## src/rtl/run_length_detector_if.sv

```systemverilog
// Control/status bundle for run_length_detector: qualifiers in, count/pulse/tally out.
// No latency of its own; pure wiring between driver and detector.
// No backpressure; all signals are level/pulse sampled on the detector clock.
interface run_length_detector_if #(
  parameter int CNT_W = 4
);
  logic             enable;
  logic             change;
  logic             clear_total;
  logic [CNT_W-1:0] run_count;
  logic             detect;
  logic             busy;
  logic [CNT_W-1:0] detect_total;

  // Driver side: owns the qualifiers, observes the status.
  modport master (
    output enable, change, clear_total,
    input  run_count, detect, busy, detect_total
  );

  // Detector side.
  modport slave (
    input  enable, change, clear_total,
    output run_count, detect, busy, detect_total
  );
endinterface

```

## src/rtl/run_length_detector.sv

```systemverilog
// Flags RUN_LEN consecutive high samples of change with a one-cycle detect pulse.
// detect rises the cycle after the edge sampling the RUN_LEN-th high; all outputs registered.
// No backpressure; post-detect hold-off and one-shot/repeat re-arm gate further detections.
module run_length_detector #(
  parameter int RUN_LEN = 3,
  parameter int CNT_W   = 4,
  parameter int MODE    = 0,
  parameter int HOLDOFF = 2
) (
  input  logic                   clock,
  input  logic                   reset,
  run_length_detector_if.slave   bus
);

  // Reject configurations the counter or re-arm logic cannot represent.
  if (RUN_LEN < 1 || RUN_LEN > (2 ** CNT_W) - 1) begin : g_bad_run_len
    $error("run_length_detector: RUN_LEN %0d outside 1..%0d", RUN_LEN, (2 ** CNT_W) - 1);
  end
  if (MODE != 0 && MODE != 1) begin : g_bad_mode
    $error("run_length_detector: MODE %0d must be 0 or 1", MODE);
  end

  localparam int HOLD_W = (HOLDOFF > 0) ? $clog2(HOLDOFF + 1) : 1;
  localparam logic [CNT_W-1:0] RUN_LEN_C = CNT_W'(RUN_LEN);
  localparam logic [CNT_W-1:0] TOT_MAX   = '1;

  typedef enum logic [2:0] {
    IDLE     = 3'd0,
    COUNT    = 3'd1,
    FIRE     = 3'd2,
    HOLD     = 3'd3,
    WAIT_LOW = 3'd4
  } state_e;

  state_e            state_q, state_d;
  logic [CNT_W-1:0]  run_count_q, run_count_d;
  logic [HOLD_W-1:0] hold_q, hold_d;
  logic              detect_q, detect_d;
  logic              busy_q, busy_d;
  logic [CNT_W-1:0]  total_q, total_d;

  // Next-state, counters and registered-output values for the coming edge.
  always_comb begin
    state_d     = state_q;
    run_count_d = run_count_q;
    hold_d      = hold_q;

    if (!bus.enable) begin
      // A pulse already in FIRE is carried by detect_q for its full cycle.
      state_d     = IDLE;
      run_count_d = '0;
      hold_d      = '0;
    end else begin
      case (state_q)
        IDLE: begin
          if (bus.change) begin
            run_count_d = CNT_W'(1);
            state_d     = (RUN_LEN == 1) ? FIRE : COUNT;
          end
        end
        COUNT: begin
          if (bus.change) begin
            run_count_d = run_count_q + CNT_W'(1);
            if (run_count_q + CNT_W'(1) == RUN_LEN_C) begin
              state_d = FIRE;
            end
          end else begin
            state_d     = IDLE;
            run_count_d = '0;
          end
        end
        FIRE: begin
          if (HOLDOFF > 0) begin
            state_d = HOLD;
            hold_d  = HOLD_W'(HOLDOFF);
          end else if (MODE == 0) begin
            state_d = WAIT_LOW;
          end else begin
            state_d     = IDLE;
            run_count_d = '0;
          end
        end
        HOLD: begin
          hold_d = hold_q - HOLD_W'(1);
          if (hold_q == HOLD_W'(1)) begin
            if (MODE == 0) begin
              state_d = WAIT_LOW;
            end else begin
              state_d     = IDLE;
              run_count_d = '0;
            end
          end
        end
        WAIT_LOW: begin
          if (!bus.change) begin
            state_d     = IDLE;
            run_count_d = '0;
          end
        end
        default: begin
          state_d     = IDLE;
          run_count_d = '0;
          hold_d      = '0;
        end
      endcase
    end

    detect_d = (state_d == FIRE);
    busy_d   = (state_d != IDLE);

    // Clear wins over a same-cycle detection; otherwise saturate on each FIRE entry.
    total_d = total_q;
    if (bus.clear_total) begin
      total_d = '0;
    end else if (state_d == FIRE && total_q != TOT_MAX) begin
      total_d = total_q + CNT_W'(1);
    end
  end

  // State and registered outputs; reset drops everything without waiting for an edge.
  always_ff @(posedge clock or posedge reset) begin
    if (reset) begin
      state_q     <= IDLE;
      run_count_q <= '0;
      hold_q      <= '0;
      detect_q    <= 1'b0;
      busy_q      <= 1'b0;
      total_q     <= '0;
    end else begin
      state_q     <= state_d;
      run_count_q <= run_count_d;
      hold_q      <= hold_d;
      detect_q    <= detect_d;
      busy_q      <= busy_d;
      total_q     <= total_d;
    end
  end

  assign bus.run_count    = run_count_q;
  assign bus.detect       = detect_q;
  assign bus.busy         = busy_q;
  assign bus.detect_total = total_q;

endmodule

```

## src/flat_wrapper.sv

```systemverilog
// flat-port wrapper written by rule: the top's interface ports become plain ports
module run_length_detector_flat 
#(
  parameter int RUN_LEN = 3,
  parameter int CNT_W   = 4,
  parameter int MODE    = 0,
  parameter int HOLDOFF = 2
)
  (clock, reset, bus_enable, bus_change, bus_clear_total, bus_run_count, bus_detect, bus_busy, bus_detect_total);
  run_length_detector_if #(.CNT_W(CNT_W)) bus_i ();
  input  logic clock;
  input  logic reset;
  input wire logic [$bits(bus_i.enable)-1:0] bus_enable;
  input wire logic [$bits(bus_i.change)-1:0] bus_change;
  input wire logic [$bits(bus_i.clear_total)-1:0] bus_clear_total;
  output wire logic [$bits(bus_i.run_count)-1:0] bus_run_count;
  output wire logic [$bits(bus_i.detect)-1:0] bus_detect;
  output wire logic [$bits(bus_i.busy)-1:0] bus_busy;
  output wire logic [$bits(bus_i.detect_total)-1:0] bus_detect_total;
  assign bus_i.enable = bus_enable;
  assign bus_i.change = bus_change;
  assign bus_i.clear_total = bus_clear_total;
  assign bus_run_count = bus_i.run_count;
  assign bus_detect = bus_i.detect;
  assign bus_busy = bus_i.busy;
  assign bus_detect_total = bus_i.detect_total;
  run_length_detector #(.RUN_LEN(RUN_LEN), .CNT_W(CNT_W), .MODE(MODE), .HOLDOFF(HOLDOFF)) u_core (.clock(clock), .reset(reset), .bus(bus_i));
endmodule
```

## config.mk

```make
export PLATFORM = asap7
export DESIGN_NAME = run_length_detector_flat
export DESIGN_NICKNAME = d
export VERILOG_FILES = /design/src/rtl/run_length_detector_if.sv /design/src/rtl/run_length_detector.sv /design/src/flat_wrapper.sv
export SDC_FILE = /design/constraint.sdc
export NUM_CORES = 1
export LEC_CHECK = 0
export BUFFER_PORTS_ARGS = -buffer_cell BUFx2_ASAP7_75t_R
export CAP_MARGIN = 20
export CORE_MARGIN = 1
export CORE_UTILIZATION = 35
export CORNER = TC
export CTS_CLUSTER_SIZE = 24
export DETAILED_ROUTE_END_ITERATION = 10
export SLEW_MARGIN = 20
export SYNTH_ARGS = -nofsm -noshare
export SYNTH_HDL_FRONTEND = slang
export SYNTH_SLANG_ARGS = --single-unit
export TNS_END_PERCENT = 5
```

## constraint.sdc

```tcl
# times in ps, capacitances in fF
create_clock -name clock -period 250 [get_ports clock]
set_input_delay 25 -clock clock [delete_from_list [all_inputs] [get_ports clock]]
set_output_delay 25 -clock clock [all_outputs]
set_load 3 [all_outputs]
```

Word level (Yosys, flattened, before mapping)
Cells that the tools add are included.
- $add $sub $neg: 3
- equal/unequal tests: 12
- muxes and demuxes: 16
- reductions and logical operators: 7
- operators by type and width (cell ; count):
    4-bit 2-to-1 mux ; 6
    3-bit 2-to-1 mux ; 6
    4-bit case mux with 4 select lines ; 1
    3-bit case mux with 5 select lines ; 1
    3-bit by 2-bit equality test with 1-bit output (second input constant) ; 3
    4-bit by 1-bit adder with 4-bit output (second input constant) ; 2
    3-bit inequality test (second input constant) ; 2
    2-bit case mux with 3 select lines ; 1
    4-bit by 2-bit equality test with 1-bit output (second input constant) ; 1
    2-bit inequality test (second input constant) ; 2
    4-bit inequality test (second input constant) ; 1
    3-bit by 1-bit equality test with 1-bit output (second input constant) ; 1
    3-bit equality test (second input constant) ; 1
    3-bit logical NOT ; 1
    3-bit AND reduction ; 1
    3-bit nonzero test ; 1
    3-bit OR reduction ; 1
    2-bit by 1-bit equality test with 1-bit output (second input constant) ; 1
    2-bit 2-to-1 mux ; 1
    2-bit nonzero test ; 1
    2-bit OR reduction ; 1
    2-bit by 1-bit subtractor with 2-bit output (second input constant) ; 1
    1-bit logical AND ; 1
- flip-flop bits (word level): 15
- input port bits: 5
- output and inout port bits: 10
- word-level logic and storage cells: 44

Longest topological paths before layout
Gate-level depths: netlist of run 1.
- depth after elaboration: 10
- gate-level depth with buffers: 6
- gate-level depth less buffers: 4

Least setup slack after synthesis of run 1
Ideal clock, no wire load.
- path type: reg-to-reg
- from: reg u_core.run_count_q[0] (netlist: u_core.bus.run_count[0])
- to: reg u_core.busy_q (netlist: u_core.bus.busy)
- setup time: 8.7 ps
- data arrival time: 228.0 ps
- required time: 241.3 ps
- path slack: 13.3 ps
- stages on the path, launching flop included: 6
- path buffers: 1
- cells stage by stage: DFFASRHQNx1 INVx4 OR5x1 AO32x1 BUFx6f OR3x1
- longest elaborated chain between the ends: 7
- RTL lines (item ; line ; RTL):
    from (decl) ; run_length_detector.sv:36 ; logic [CNT_W-1:0] run_count_q, run_count_d;
    from (signal assigned) ; run_length_detector.sv:131 ; run_count_q <= run_count_d;
    4-bit by 1-bit adder with 4-bit output ; run_length_detector.sv:64 ; if (run_count_q + CNT_W'(1) == RUN_LEN_C) begin
    4-bit by 2-bit equality test with 1-bit output ; run_length_detector.sv:64 ;
    3-bit 2-to-1 mux ; run_length_detector.sv:64 ;
    3-bit 2-to-1 mux ; run_length_detector.sv:62 ; if (bus.change) begin
    3-bit case mux with 5 select lines ; run_length_detector.sv:54 ; case (state_q)
    3-bit 2-to-1 mux ; run_length_detector.sv:48 ; if (!bus.enable) begin
    via u_core.state_d[0] ; run_length_detector.sv:35 ; state_e state_q, state_d;
    3-bit nonzero test ; run_length_detector.sv:109 ; busy_d = (state_d != IDLE);
    via u_core.busy_d ; run_length_detector.sv:39 ; logic busy_q, busy_d;
    to (signal assigned) ; run_length_detector.sv:134 ; busy_q <= busy_d;
    to (decl) ; run_length_detector.sv:39 ;
The timed path passes the listed nets, and every way through them passes these cells.
A chain may end at the register's enable or synchronous reset.

Worst setup path in the final report of run 1
- from: reg u_core.run_count_q[0] (netlist: u_core.bus.run_count[0])
- to: reg u_core.total_q[1] (netlist: u_core.bus.detect_total[1])
- longest elaborated chain between the ends: 9
- RTL lines (item ; line ; RTL):
    4-bit by 1-bit adder with 4-bit output ; run_length_detector.sv:64 ;
    4-bit by 2-bit equality test with 1-bit output ; run_length_detector.sv:64 ;
    3-bit 2-to-1 mux ; run_length_detector.sv:64 ;
    3-bit 2-to-1 mux ; run_length_detector.sv:62 ;
    3-bit case mux with 5 select lines ; run_length_detector.sv:54 ;
    3-bit 2-to-1 mux ; run_length_detector.sv:48 ;
    3-bit by 2-bit equality test with 1-bit output ; run_length_detector.sv:115 ; end else if (state_d == FIRE && total_q != TOT_MAX) begin
    1-bit logical AND ; run_length_detector.sv:115 ;
    2-bit nonzero test (no line) ; n/a ;
    to (signal assigned) ; run_length_detector.sv:135 ; total_q <= total_d;
    to (decl) ; run_length_detector.sv:40 ; logic [CNT_W-1:0] total_q, total_d;
No other way between the ends.

==> results of run 1 <==
[kinds of logic after synthesis]
| family | after synthesis |
|---|---|
| flops | 15 |
| buf+inv | 22 |
| other cells | 1 |
| xor+xnor | 1 |
| compound gates | 21 |
| simple gates | 32 |
[per-layer routing]
metal	vias to the layer above	share of wire [%]	GRT usage (%)
M1	376	-	-
M2	527	40	10.57
M3	29	50	9.189
M4	12	4.2	1.322
M5	0	5.5	2.049
M6	0	0	0
M7	-	0	0
[cells in the mapped netlist]
master / count
AND2x2_ASAP7_75t_R: 6
AND3x1_ASAP7_75t_R: 3
AND4x1_ASAP7_75t_R: 7
AND5x1_ASAP7_75t_R: 2
AO21x1_ASAP7_75t_R: 4
AO222x2_ASAP7_75t_R: 2
AO32x1_ASAP7_75t_R: 3
AOI211x1_ASAP7_75t_R: 1
BUFx2_ASAP7_75t_R: 2
BUFx3_ASAP7_75t_R: 1
BUFx4f_ASAP7_75t_R: 1
BUFx6f_ASAP7_75t_R: 1
DFFASRHQNx1_ASAP7_75t_R: 15
INVx1_ASAP7_75t_R: 14
INVx2_ASAP7_75t_R: 2
INVx4_ASAP7_75t_R: 1
NAND2x1_ASAP7_75t_R: 2
NOR2x1_ASAP7_75t_R: 2
NOR3x1_ASAP7_75t_R: 1
OA211x2_ASAP7_75t_R: 2
OA21x2_ASAP7_75t_R: 6
OAI21x1_ASAP7_75t_R: 3
OR2x2_ASAP7_75t_R: 2
OR3x1_ASAP7_75t_R: 3
OR4x1_ASAP7_75t_R: 2
OR5x1_ASAP7_75t_R: 2
TIEHIx1_ASAP7_75t_R: 1
XNOR2x2_ASAP7_75t_R: 1
[power by group through the flow]
stage | combinational, mW | clock, mW | sequential (mW)
after floorplan | 0.0128 | 0 | 0.0438
after global placement | 0.0167 | 0 | 0.0437
after detailed placement | 0.0168 | 0 | 0.0437
after CTS | 0.0171 | 0.0381 | 0.0424
after global routing | 0.0181 | 0.0402 | 0.0424
final | 0.0171 | 0.0372 | 0.0424
[registers in the layout, summed over array words and instances, names as in the netlist]
signal / flops
u_core.bus.busy: 1
u_core.bus.detect: 1
u_core.bus.detect_total: 4
u_core.bus.run_count: 4
u_core.hold_q: 2
u_core.state_q: 3
[metrics by stage]
step                instance area, sq um  worst slack [ps]  power [mW]  util, %  hold WS [ps]
finish                             15.97             21.97     0.09662    44.84         7.233
global route                       15.97             11.63      0.1007    44.84         7.289
CTS                                15.97             20.97     0.09763    44.84         7.800
detailed placement                 15.60             21.10     0.06052    43.82         46.41
global placement                   15.60             23.80     0.06038    43.82         46.28
floorplan                          13.36             13.26     0.05662        -         20.50
[what timing repair did]
item	in CTS	in global routing
hold buffers	1	0
endpoints found under the hold margin	2	0
endpoints found under the setup margin	0	0
[worst max path at each step]
stage | from | endpoint | slack, ps | cells after the start
after global routing | u_core.bus.run_count[1] | u_core.bus.detect_total[3] | 12 | 4
after detailed placement | u_core.bus.run_count[0] | u_core.bus.detect_total[1] | 21 | 4
after floorplan | u_core.bus.run_count[0] | u_core.bus.busy | 13 | 5
after CTS | u_core.bus.run_count[0] | u_core.bus.detect_total[1] | 21 | 4
final | u_core.bus.run_count[0] | u_core.bus.detect_total[1] | 22 | 4
after global placement | u_core.bus.run_count[0] | u_core.bus.detect_total[1] | 24 | 4
[final cells by class]
cell class,count,area [sq um],area share (%)
tap,44,1.283,8.037
clock buffer,4,0.2916,1.826
inverter,17,0.8165,5.114
timing repair buffer,20,1.531,9.589
sequential,15,5.686,35.62
multi-input combinational,54,5.701,35.71
tie,15,0.6561,4.110
==> results.py, run 1 <==
metrics = {
    "layout": {
        "area.growth.synth_to_final_pct": 25.29,
        "fillCellCount": 193,
        "nets": 131,
        "share_of_post_route_cells_with_drive_strength_above_1_pct": 36.80,
        "layout_commonest_cell": "BUFx2_ASAP7_75t_R",
        "post_layout_nonfiller_instances": 169,
        "diodes": 0,
        "layout.cells.most_common_list": "19 x BUFx2_ASAP7_75t_R, 15 x DFFASRHQNx1_ASAP7_75t_R, 15 x TIEHIx1_ASAP7_75t_R, 14 x INVx1_ASAP7_75t_R, 7 x AND4x1_ASAP7_75t_R",
    },
    "setup_path": {
        "crit_path_top_delay_cell": "DFFASRHQNx1_ASAP7_75t_R",
        "worstRegToRegCells": 4,
        "worst-path-max-fanout": 6,
        "crit_arrival_ps": 252,
        "crit_family": "simple AND/OR/NAND/NOR gates",
        "critPathBufInv": 1,
        "crit_path_end_kind": "flip-flop",
        "timing.critical_path.cells": "INVx4 > OR5x1 > OR5x1 > OAI21x1",
        "critical_path.startpoint_type": "flip-flop",
        "worstReg2RegEnd": "u_core.bus.detect_total[1]",
        "timing.critical_path.mode_cell": "OR5x1_ASAP7_75t_R",
        "maximum_cell_stage_delay_along_the_critical_path_ps": 73,
        "r2r_slack_ps": 22,
        "cp_data_required_time_ps": 274,
        "worstSetupPathType": "reg -> reg",
        "worst_r2r_startpoint": "u_core.bus.run_count[0]",
    },
    "routing": {
        "drtPass1Iterations": 2,
        "drt_initial_violations": 28,
        "m3RoutedLength_microns": 118,
        "detailroute.via_count": 944,
        "total_routed_wirelength_microns": 237,
        "routedWlPerCell_microns": 1.402,
        "detail_route.vias_per_cell": 5.586,
        "route.antenna.remaining_nets": 0,
        "detailed_routing_wirelength_on_m2_microns": 95,
        "drc_errors": 0,
        "wl_m4_microns": 10,
    },
    "synth": {
        "compound_gate_fraction_of_synth_area_pct": 18.99,
        "yosys.area.top_type": "DFFASRHQNx1_ASAP7_75t_R",
        "synthesis.instances": 92,
        "area_fraction_in_and_or_nand_and_nor_cells_after_synthesis_pct": 24.49,
        "synth_top_area_share_pct": 44.62,
        "synth_area_sq_um": 12.74,
        "synthTopCellsByArea": "DFFASRHQNx1_ASAP7_75t_R 45%, AND4x1_ASAP7_75t_R 5.6%, INVx1_ASAP7_75t_R 4.8%",
        "synth_area_per_cell_sq_um": 0.1385,
        "synth_warnings": 1,
        "main_combinational_cell_family_by_area_after_synthesis": "simple AND/OR/NAND/NOR gates",
        "synth_seq_area_share_pct": 44.62,
        "synth.ff_latch_count": 15,
        "post_synthesis_cell_type_count": 28,
        "synth-xor-area-share_pct": 1.259,
        "synthAdderAreaFrac_pct": 0,
    },
    "timing": {
        "timing.max_slew.rel_slack_pct": 61.18,
        "slew_at_the_pin_closest_to_its_max_slew_limit_ps": 124.2,
        "setup_skew_after_layout_ps": 3.922,
        "achievable-frequency_mhz": 4385,
        "timing.final.crit_share_pct": 91.21,
        "slew_violations": 0,
        "timing.final.crit_period_ps": 228.0,
        "tns_ps": 0,
        "rsz0062_at_grt": "false",
        "report.final.setup_viol": 0,
        "timing.final.hold_violations": 0,
    },
    "flow_run": {
        "max_cap_violations": 0,
    },
    "die": {
        "vertical_die_dimension_microns": 8.033,
        "design.die.area_sq_um": 64.53,
        "design.portCount": 15,
        "initial_core_util_pct": 35.79,
        "std_cell_rows": 22,
        "fp.dieW_microns": 8.033,
        "design.core.area_sq_um": 35.60,
    },
    "pwr": {
        "switching_share_pct": 33.20,
        "switching_power_mw": 0.03208,
        "pwr-share-seq_pct": 43.8,
        "leakage_nw": 11.59,
        "clockPowerShare_pct": 38.5,
        "pwr_density_cell_mw_per_mm2": 6052,
        "worst_ir_drop_vdd_uv": 1956,
        "comb_power_share_pct": 17.7,
        "internal-power_mw": 0.06453,
    },
    "clocking": {
        "cts.htree.levels": 1,
        "cts-root-to-sink-buffers": 2,
        "worstSkewPairLatency_ps": 43,
        "tritoncts_num_sinks": 15,
        "cts_made_buffers": 3,
        "cts-resized-gates": 0,
        "cts_setup_buffers": 0,
        "tritoncts": "built",
        "cts-root-buf": "BUFx2_ASAP7_75t_R",
        "cts.reportedPaths.clkPinSlew_ps": 26,
    },
    "grt": {
        "vias_in_the_first_global_route": 927,
        "grtUsageTotal_pct": 4.713,
        "grt_first_pass_wirelength_microns": 403,
        "grt.overflow.total": 0,
        "grt_start_max_net_pins": 16,
    },
    "status": {
        "status": "finished clean",
    },
    "placement": {
        "post-place-cells": 164,
        "routabilityCongestion": 0.4778,
        "dp_hpwl_microns": 187.9,
        "place.port_buffers": 14,
    },
    "hold_path": {
        "min_path_type": "in -> async",
    },
}
Power figures use the tool's default switching activity.
==> run 2: changes to the inputs <==
==> constraint.sdc (replaced) <==
# times in ps, capacitances in fF
create_clock -name clock -period 275 [get_ports clock]
set_input_delay 27.5 -clock clock [delete_from_list [all_inputs] [get_ports clock]]
set_output_delay 27.5 -clock clock [all_outputs]
set_load 3 [all_outputs]
==> run 2 against run 1 <==
  * Setup slack better by 15 ps
  * Non-clock buffer count is 2 lower
  * Clock skew is 0.62 ps lower
  * Largest cell class unchanged
  * Highest routed layer unchanged
==> results.py, run 2 (same netlist as run 1, synthesis figures left out) <==
metrics = {
    "clocking": {
        "cts_made_buffers": 3,
        "cts-resized-gates": 0,
        "worstSkewPairLatency_ps": 43,
        "cts-root-to-sink-buffers": 2,
        "cts_setup_buffers": 0,
        "cts-root-buf": "BUFx2_ASAP7_75t_R",
        "tritoncts_num_sinks": 15,
        "tritoncts": "built",
        "cts.reportedPaths.clkPinSlew_ps": 28,
        "cts.htree.levels": 1,
    },
    "timing": {
        "tns_ps": 0,
        "slew_at_the_pin_closest_to_its_max_slew_limit_ps": 123.4,
        "timing.final.crit_share_pct": 86.54,
        "timing.max_slew.rel_slack_pct": 61.44,
        "achievable-frequency_mhz": 4202,
        "report.final.setup_viol": 0,
        "setup_skew_after_layout_ps": 3.306,
        "rsz0062_at_grt": "false",
        "timing.final.crit_period_ps": 238.0,
        "slew_violations": 0,
        "timing.final.hold_violations": 0,
    },
    "hold_path": {
        "min_path_type": "in -> async",
    },
    "setup_path": {
        "timing.critical_path.cells": "INVx4 > OR5x1 > OR5x1 > OAI21x1",
        "critical_path.startpoint_type": "flip-flop",
        "critPathBufInv": 1,
        "crit_family": "simple AND/OR/NAND/NOR gates",
        "cp_data_required_time_ps": 301,
        "timing.critical_path.mode_cell": "OR5x1_ASAP7_75t_R",
        "worst-path-max-fanout": 6,
        "crit_arrival_ps": 264,
        "worstSetupPathType": "reg -> reg",
        "crit_path_end_kind": "flip-flop",
        "maximum_cell_stage_delay_along_the_critical_path_ps": 84,
        "crit_path_top_delay_cell": "DFFASRHQNx1_ASAP7_75t_R",
    },
    "die": {
        "design.core.area_sq_um": 35.60,
        "design.die.area_sq_um": 64.53,
        "std_cell_rows": 22,
        "fp.dieW_microns": 8.033,
        "initial_core_util_pct": 35.79,
        "vertical_die_dimension_microns": 8.033,
        "design.portCount": 15,
    },
    "layout": {
        "fillCellCount": 204,
        "diodes": 0,
        "layout.cells.most_common_list": "18 x BUFx2_ASAP7_75t_R, 15 x DFFASRHQNx1_ASAP7_75t_R, 15 x TIEHIx1_ASAP7_75t_R, 14 x INVx1_ASAP7_75t_R, 7 x AND4x1_ASAP7_75t_R",
        "multiInputGateArea_sq_um": 5.701,
        "utilization_pct": 44.72,
        "layout_commonest_cell": "BUFx2_ASAP7_75t_R",
        "area.sequential_sq_um": 5.686,
        "post_layout_nonfiller_instances": 167,
        "nets": 129,
        "area.growth.synth_to_final_pct": 24.94,
        "share_of_post_route_cells_with_drive_strength_above_1_pct": 35.77,
    },
    "placement": {
        "routabilityCongestion": 0.4975,
        "place.port_buffers": 14,
        "dp_hpwl_microns": 184.3,
        "post-place-cells": 162,
    },
    "routing": {
        "total_routed_wirelength_microns": 234,
        "drtPass1Iterations": 2,
        "route.antenna.remaining_nets": 0,
        "routedWlPerCell_microns": 1.401,
        "detailroute.via_count": 955,
        "detail_route.vias_per_cell": 5.719,
        "drc_errors": 0,
        "drt_initial_violations": 32,
    },
    "pwr": {
        "internal-power_mw": 0.06956,
        "comb_power_share_pct": 14.2,
        "pwr_density_cell_mw_per_mm2": 6305,
        "leakage_nw": 11.57,
        "switching_power_mw": 0.03081,
        "switching_share_pct": 30.69,
        "pwr-share-seq_pct": 38.6,
        "clockPowerShare_pct": 47.2,
        "worst_ir_drop_vdd_uv": 2609,
    },
    "grt": {
        "grt_first_pass_wirelength_microns": 400,
        "grt.overflow.total": 0,
        "grt_start_max_net_pins": 16,
        "vias_in_the_first_global_route": 905,
        "grtUsageTotal_pct": 4.822,
    },
    "status": {
        "status": "finished clean",
    },
    "flow_run": {
        "max_cap_violations": 0,
    },
}
run 2: final cells by class:
class                   count  share of cell area [%]
clock buffers               4                   2.656
well taps                  44                   8.059
inverters                  17                   5.128
multi-input cells          54                   35.81
repair buffers             18                   8.516
tie cells                  15                   4.121
flip-flops and latches     15                   35.71
run 2: worst register-to-register path, stage by stage, from the launching register on:
cell and delay (ps):
DFFASRHQNx1_ASAP7_75t_R 84, INVx4_ASAP7_75t_R 16, OR5x1_ASAP7_75t_R 56, OR5x1_ASAP7_75t_R 54, OAI21x1_ASAP7_75t_R 10
run 2: repair_timing:
action | CTS | global route
hold buffers | 1 | 0
endpoints found under the setup margin | 0 | 0
endpoints found under the hold margin | 2 | 0
run 2: metrics by stage:
stage | hold WS (ps) | setup WS (ps) | power, mW | cell area, sq um
floorplan | 23.00 | 38.26 | 0.05147 | 13.36
global placement | 47.88 | 40.28 | 0.05409 | 15.43
detailed placement | 48.36 | 36.11 | 0.05405 | 15.43
CTS | 7.976 | 35.82 | 0.1018 | 15.92
global route | 8.406 | 27.04 | 0.1047 | 15.92
finish | 7.295 | 37.01 | 0.1004 | 15.92
run 2: path summary, 6_finish.rpt:
kind	startpoint	end	slack (ps)	cells past startpoint
max	u_core.bus.run_count[0]	u_core.bus.detect_total[1]	37	4
min	reset	u_core.bus.detect_total[0]	7	2
max reg2reg	u_core.bus.run_count[0]	u_core.bus.detect_total[1]	37	4
min reg2reg	u_core.bus.detect_total[2]	u_core.bus.detect_total[2]	67	1
max in group asynchronous	reset	u_core.bus.run_count[0]	240	2
min in group clock	bus_enable	u_core.hold_q[1]	11	2
run 2: power groups by stage:
| stage | sequential, mW | combinational (mW) | clock (mW) |
|---|---|---|---|
| finish | 0.0388 | 0.0143 | 0.0473 |
| global route | 0.0388 | 0.0151 | 0.0508 |
| CTS | 0.0388 | 0.0143 | 0.0487 |
| detailed placement | 0.0401 | 0.0140 | 0 |
| global placement | 0.0400 | 0.0141 | 0 |
| floorplan | 0.0398 | 0.0116 | 0 |
run 2: metal layers:
layer	track usage (%)	share of wire (%)	wire length [microns]
M2	10.78	42	98
M3	9.286	49	115
M4	0.6293	2.6	6
M5	3.040	5.6	13
M6	0	0	0
M7	0	0	0
==> run 3: changes to the inputs <==
--- a/config.mk
+++ b/config.mk
@@ -5,13 +5,13 @@
 export SDC_FILE = /design/constraint.sdc
 export NUM_CORES = 1
 export LEC_CHECK = 0
-export BUFFER_PORTS_ARGS = -buffer_cell BUFx2_ASAP7_75t_R
 export CAP_MARGIN = 20
 export CORE_MARGIN = 1
-export CORE_UTILIZATION = 35
+export CORE_UTILIZATION = 30
 export CORNER = TC
 export CTS_CLUSTER_SIZE = 24
 export DETAILED_ROUTE_END_ITERATION = 10
+export DONT_BUFFER_PORTS = 1
 export SLEW_MARGIN = 20
 export SYNTH_ARGS = -nofsm -noshare
 export SYNTH_HDL_FRONTEND = slang
==> run 3 against run 2 <==
  * Sequential cell count unchanged
  * Cell count down 3.6%
  * First-iteration DRC count increased by 16%
  * Sequential share of layout area rose by 1.2 points
  * Via count shrank 0.21%
  * Routed wire length up 6.8%
  * Utilization decreased by 6.4 points
  * Power shrank 0.46%
==> results.py, run 3 (same netlist as run 1, synthesis figures left out) <==
metrics = {
    "status": {
        "status": "finished clean",
    },
    "timing": {
        "setup_skew_after_layout_ps": 4.033,
        "slew_violations": 0,
        "achievable-frequency_mhz": 3891,
        "tns_ps": 0,
        "timing.final.crit_share_pct": 93.46,
        "slew_at_the_pin_closest_to_its_max_slew_limit_ps": 129.1,
        "timing.final.hold_violations": 0,
        "timing.max_slew.rel_slack_pct": 59.67,
        "rsz0062_at_grt": "false",
        "report.final.setup_viol": 0,
        "timing.final.crit_period_ps": 257.0,
    },
    "clocking": {
        "cts_made_buffers": 3,
        "holdBufCountCts": 5,
        "cts.htree.levels": 1,
        "cts-root-to-sink-buffers": 2,
        "tritoncts": "built",
        "cts_setup_buffers": 0,
        "tritoncts_num_sinks": 15,
        "cts.reportedPaths.clkPinSlew_ps": 27,
        "cts-resized-gates": 0,
        "cts-root-buf": "BUFx2_ASAP7_75t_R",
        "worstSkewPairLatency_ps": 44,
    },
    "grt": {
        "grt_start_max_net_pins": 16,
        "grt.overflow.total": 0,
        "vias_in_the_first_global_route": 864,
        "grt_first_pass_wirelength_microns": 399,
        "grtUsageTotal_pct": 4.604,
    },
    "setup_path": {
        "crit_arrival_ps": 286,
        "cp_data_required_time_ps": 304,
        "worstSetupPathType": "reg -> reg",
        "crit_family": "simple AND/OR/NAND/NOR gates",
        "crit_path_end_kind": "flip-flop",
        "crit_path_top_delay_cell": "DFFASRHQNx1_ASAP7_75t_R",
        "r2r_slack_ps": 18,
        "maximum_cell_stage_delay_along_the_critical_path_ps": 85,
        "timing.critical_path.cells": "INVx4 > OR5x1 > OR4x1 > AOI211x1 > BUFx2",
        "worst-path-max-fanout": 6,
        "critical_path.startpoint_type": "flip-flop",
        "critPathBufInv": 2,
    },
    "hold_path": {
        "min_path_type": "in -> reg",
    },
    "layout": {
        "area.growth.synth_to_final_pct": 20.94,
        "share_of_post_route_cells_with_drive_strength_above_1_pct": 31.30,
        "layout.cells.most_common_list": "15 x DFFASRHQNx1_ASAP7_75t_R, 15 x TIEHIx1_ASAP7_75t_R, 14 x INVx1_ASAP7_75t_R, 9 x BUFx2_ASAP7_75t_R, 7 x AND4x1_ASAP7_75t_R",
        "post_layout_nonfiller_instances": 161,
        "nets": 121,
        "diodes": 0,
    },
    "routing": {
        "drt_initial_violations": 37,
        "drtPass1Iterations": 3,
        "detailroute.via_count": 953,
        "detail_route.vias_per_cell": 5.919,
        "drc_errors": 0,
        "routedWlPerCell_microns": 1.553,
        "route.antenna.remaining_nets": 0,
        "total_routed_wirelength_microns": 250,
    },
    "die": {
        "design.portCount": 15,
        "initial_core_util_pct": 31.67,
        "design.die.area_sq_um": 72.54,
        "fp.dieW_microns": 8.517,
        "std_cell_rows": 23,
        "design.core.area_sq_um": 40.24,
        "vertical_die_dimension_microns": 8.517,
    },
    "pwr": {
        "pwr_density_cell_mw_per_mm2": 6484,
        "leakage_nw": 10.67,
        "worst_ir_drop_vdd_uv": 1710,
    },
    "placement": {
        "post-place-cells": 151,
        "dp_hpwl_microns": 189.2,
        "routabilityCongestion": 0.5049,
        "place.port_buffers": 0,
    },
    "flow_run": {
        "max_cap_violations": 0,
    },
}
run 3: cell types whose count changed in the layout (fill, tap and decap cells not counted), sizes merged:
cell / change
BUF: -8
run 3: worst paths after layout:
path	to	start	depth (start not counted)
max in group asynchronous	u_core.hold_q[0]	reset	2
setup / recovery	u_core.bus.detect_total[2]	u_core.bus.run_count[0]	5
hold reg to reg	u_core.hold_q[1]	u_core.hold_q[1]	2
hold / removal	u_core.state_q[1]	bus_change	2
setup reg to reg	u_core.bus.detect_total[2]	u_core.bus.run_count[0]	5
min in group asynchronous	u_core.bus.detect_total[3]	reset	2
run 3: power breakdown:
part | total (mW) | switching, mW | internal, mW
Sequential | 0.0388 | 0.00122 | 0.0376
Combinational | 0.0133 | 0.00813 | 0.00512
Clock | 0.0478 | 0.0214 | 0.0264
Total | 0.0999 | 0.0308 | 0.0691
run 3: worst reg2reg max path, stage delays in order, from the launching register on:
cell and delay (ps):
DFFASRHQNx1_ASAP7_75t_R 85, INVx4_ASAP7_75t_R 22, OR5x1_ASAP7_75t_R 58, OR4x1_ASAP7_75t_R 43
AOI211x1_ASAP7_75t_R 15, BUFx2_ASAP7_75t_R 20
run 3: layout make-up:
class	count	area, sq um
Sequential cell	15	5.686
Multi-Input combinational cell	54	5.701
Timing Repair Buffer	10	0.7873
Inverter	17	0.8165
Tap cell	46	1.341
Fill cell	196	24.83
Tie cell	15	0.6561
Clock buffer	4	0.4228
run 3: per-layer routing:
metal	wire [microns]	GRT usage, %	vias up
M1	-	-	356
M2	93	9.462	544
M3	122	9.245	46
M4	26	2.561	7
M5	6	1.188	0
M6	0	0	0
M7	0	0	-
run 3: stage by stage:
stage          worst slack, ps  total power, mW  hold slack [ps]  util, %  instance area [sq um]
2_1_floorplan            38.26          0.05147            23.00        -                  13.36
3_3_place_gp             34.38          0.05142            23.57    36.16                  14.55
3_5_place_dp             30.83          0.05148            24.10    36.16                  14.55
4_1_cts                  18.70           0.1003           0.1030    38.12                  15.34
5_1_grt                  9.603           0.1027          -0.1138    38.30                  15.41
6_report                 17.98          0.09992            1.220    38.30                  15.41
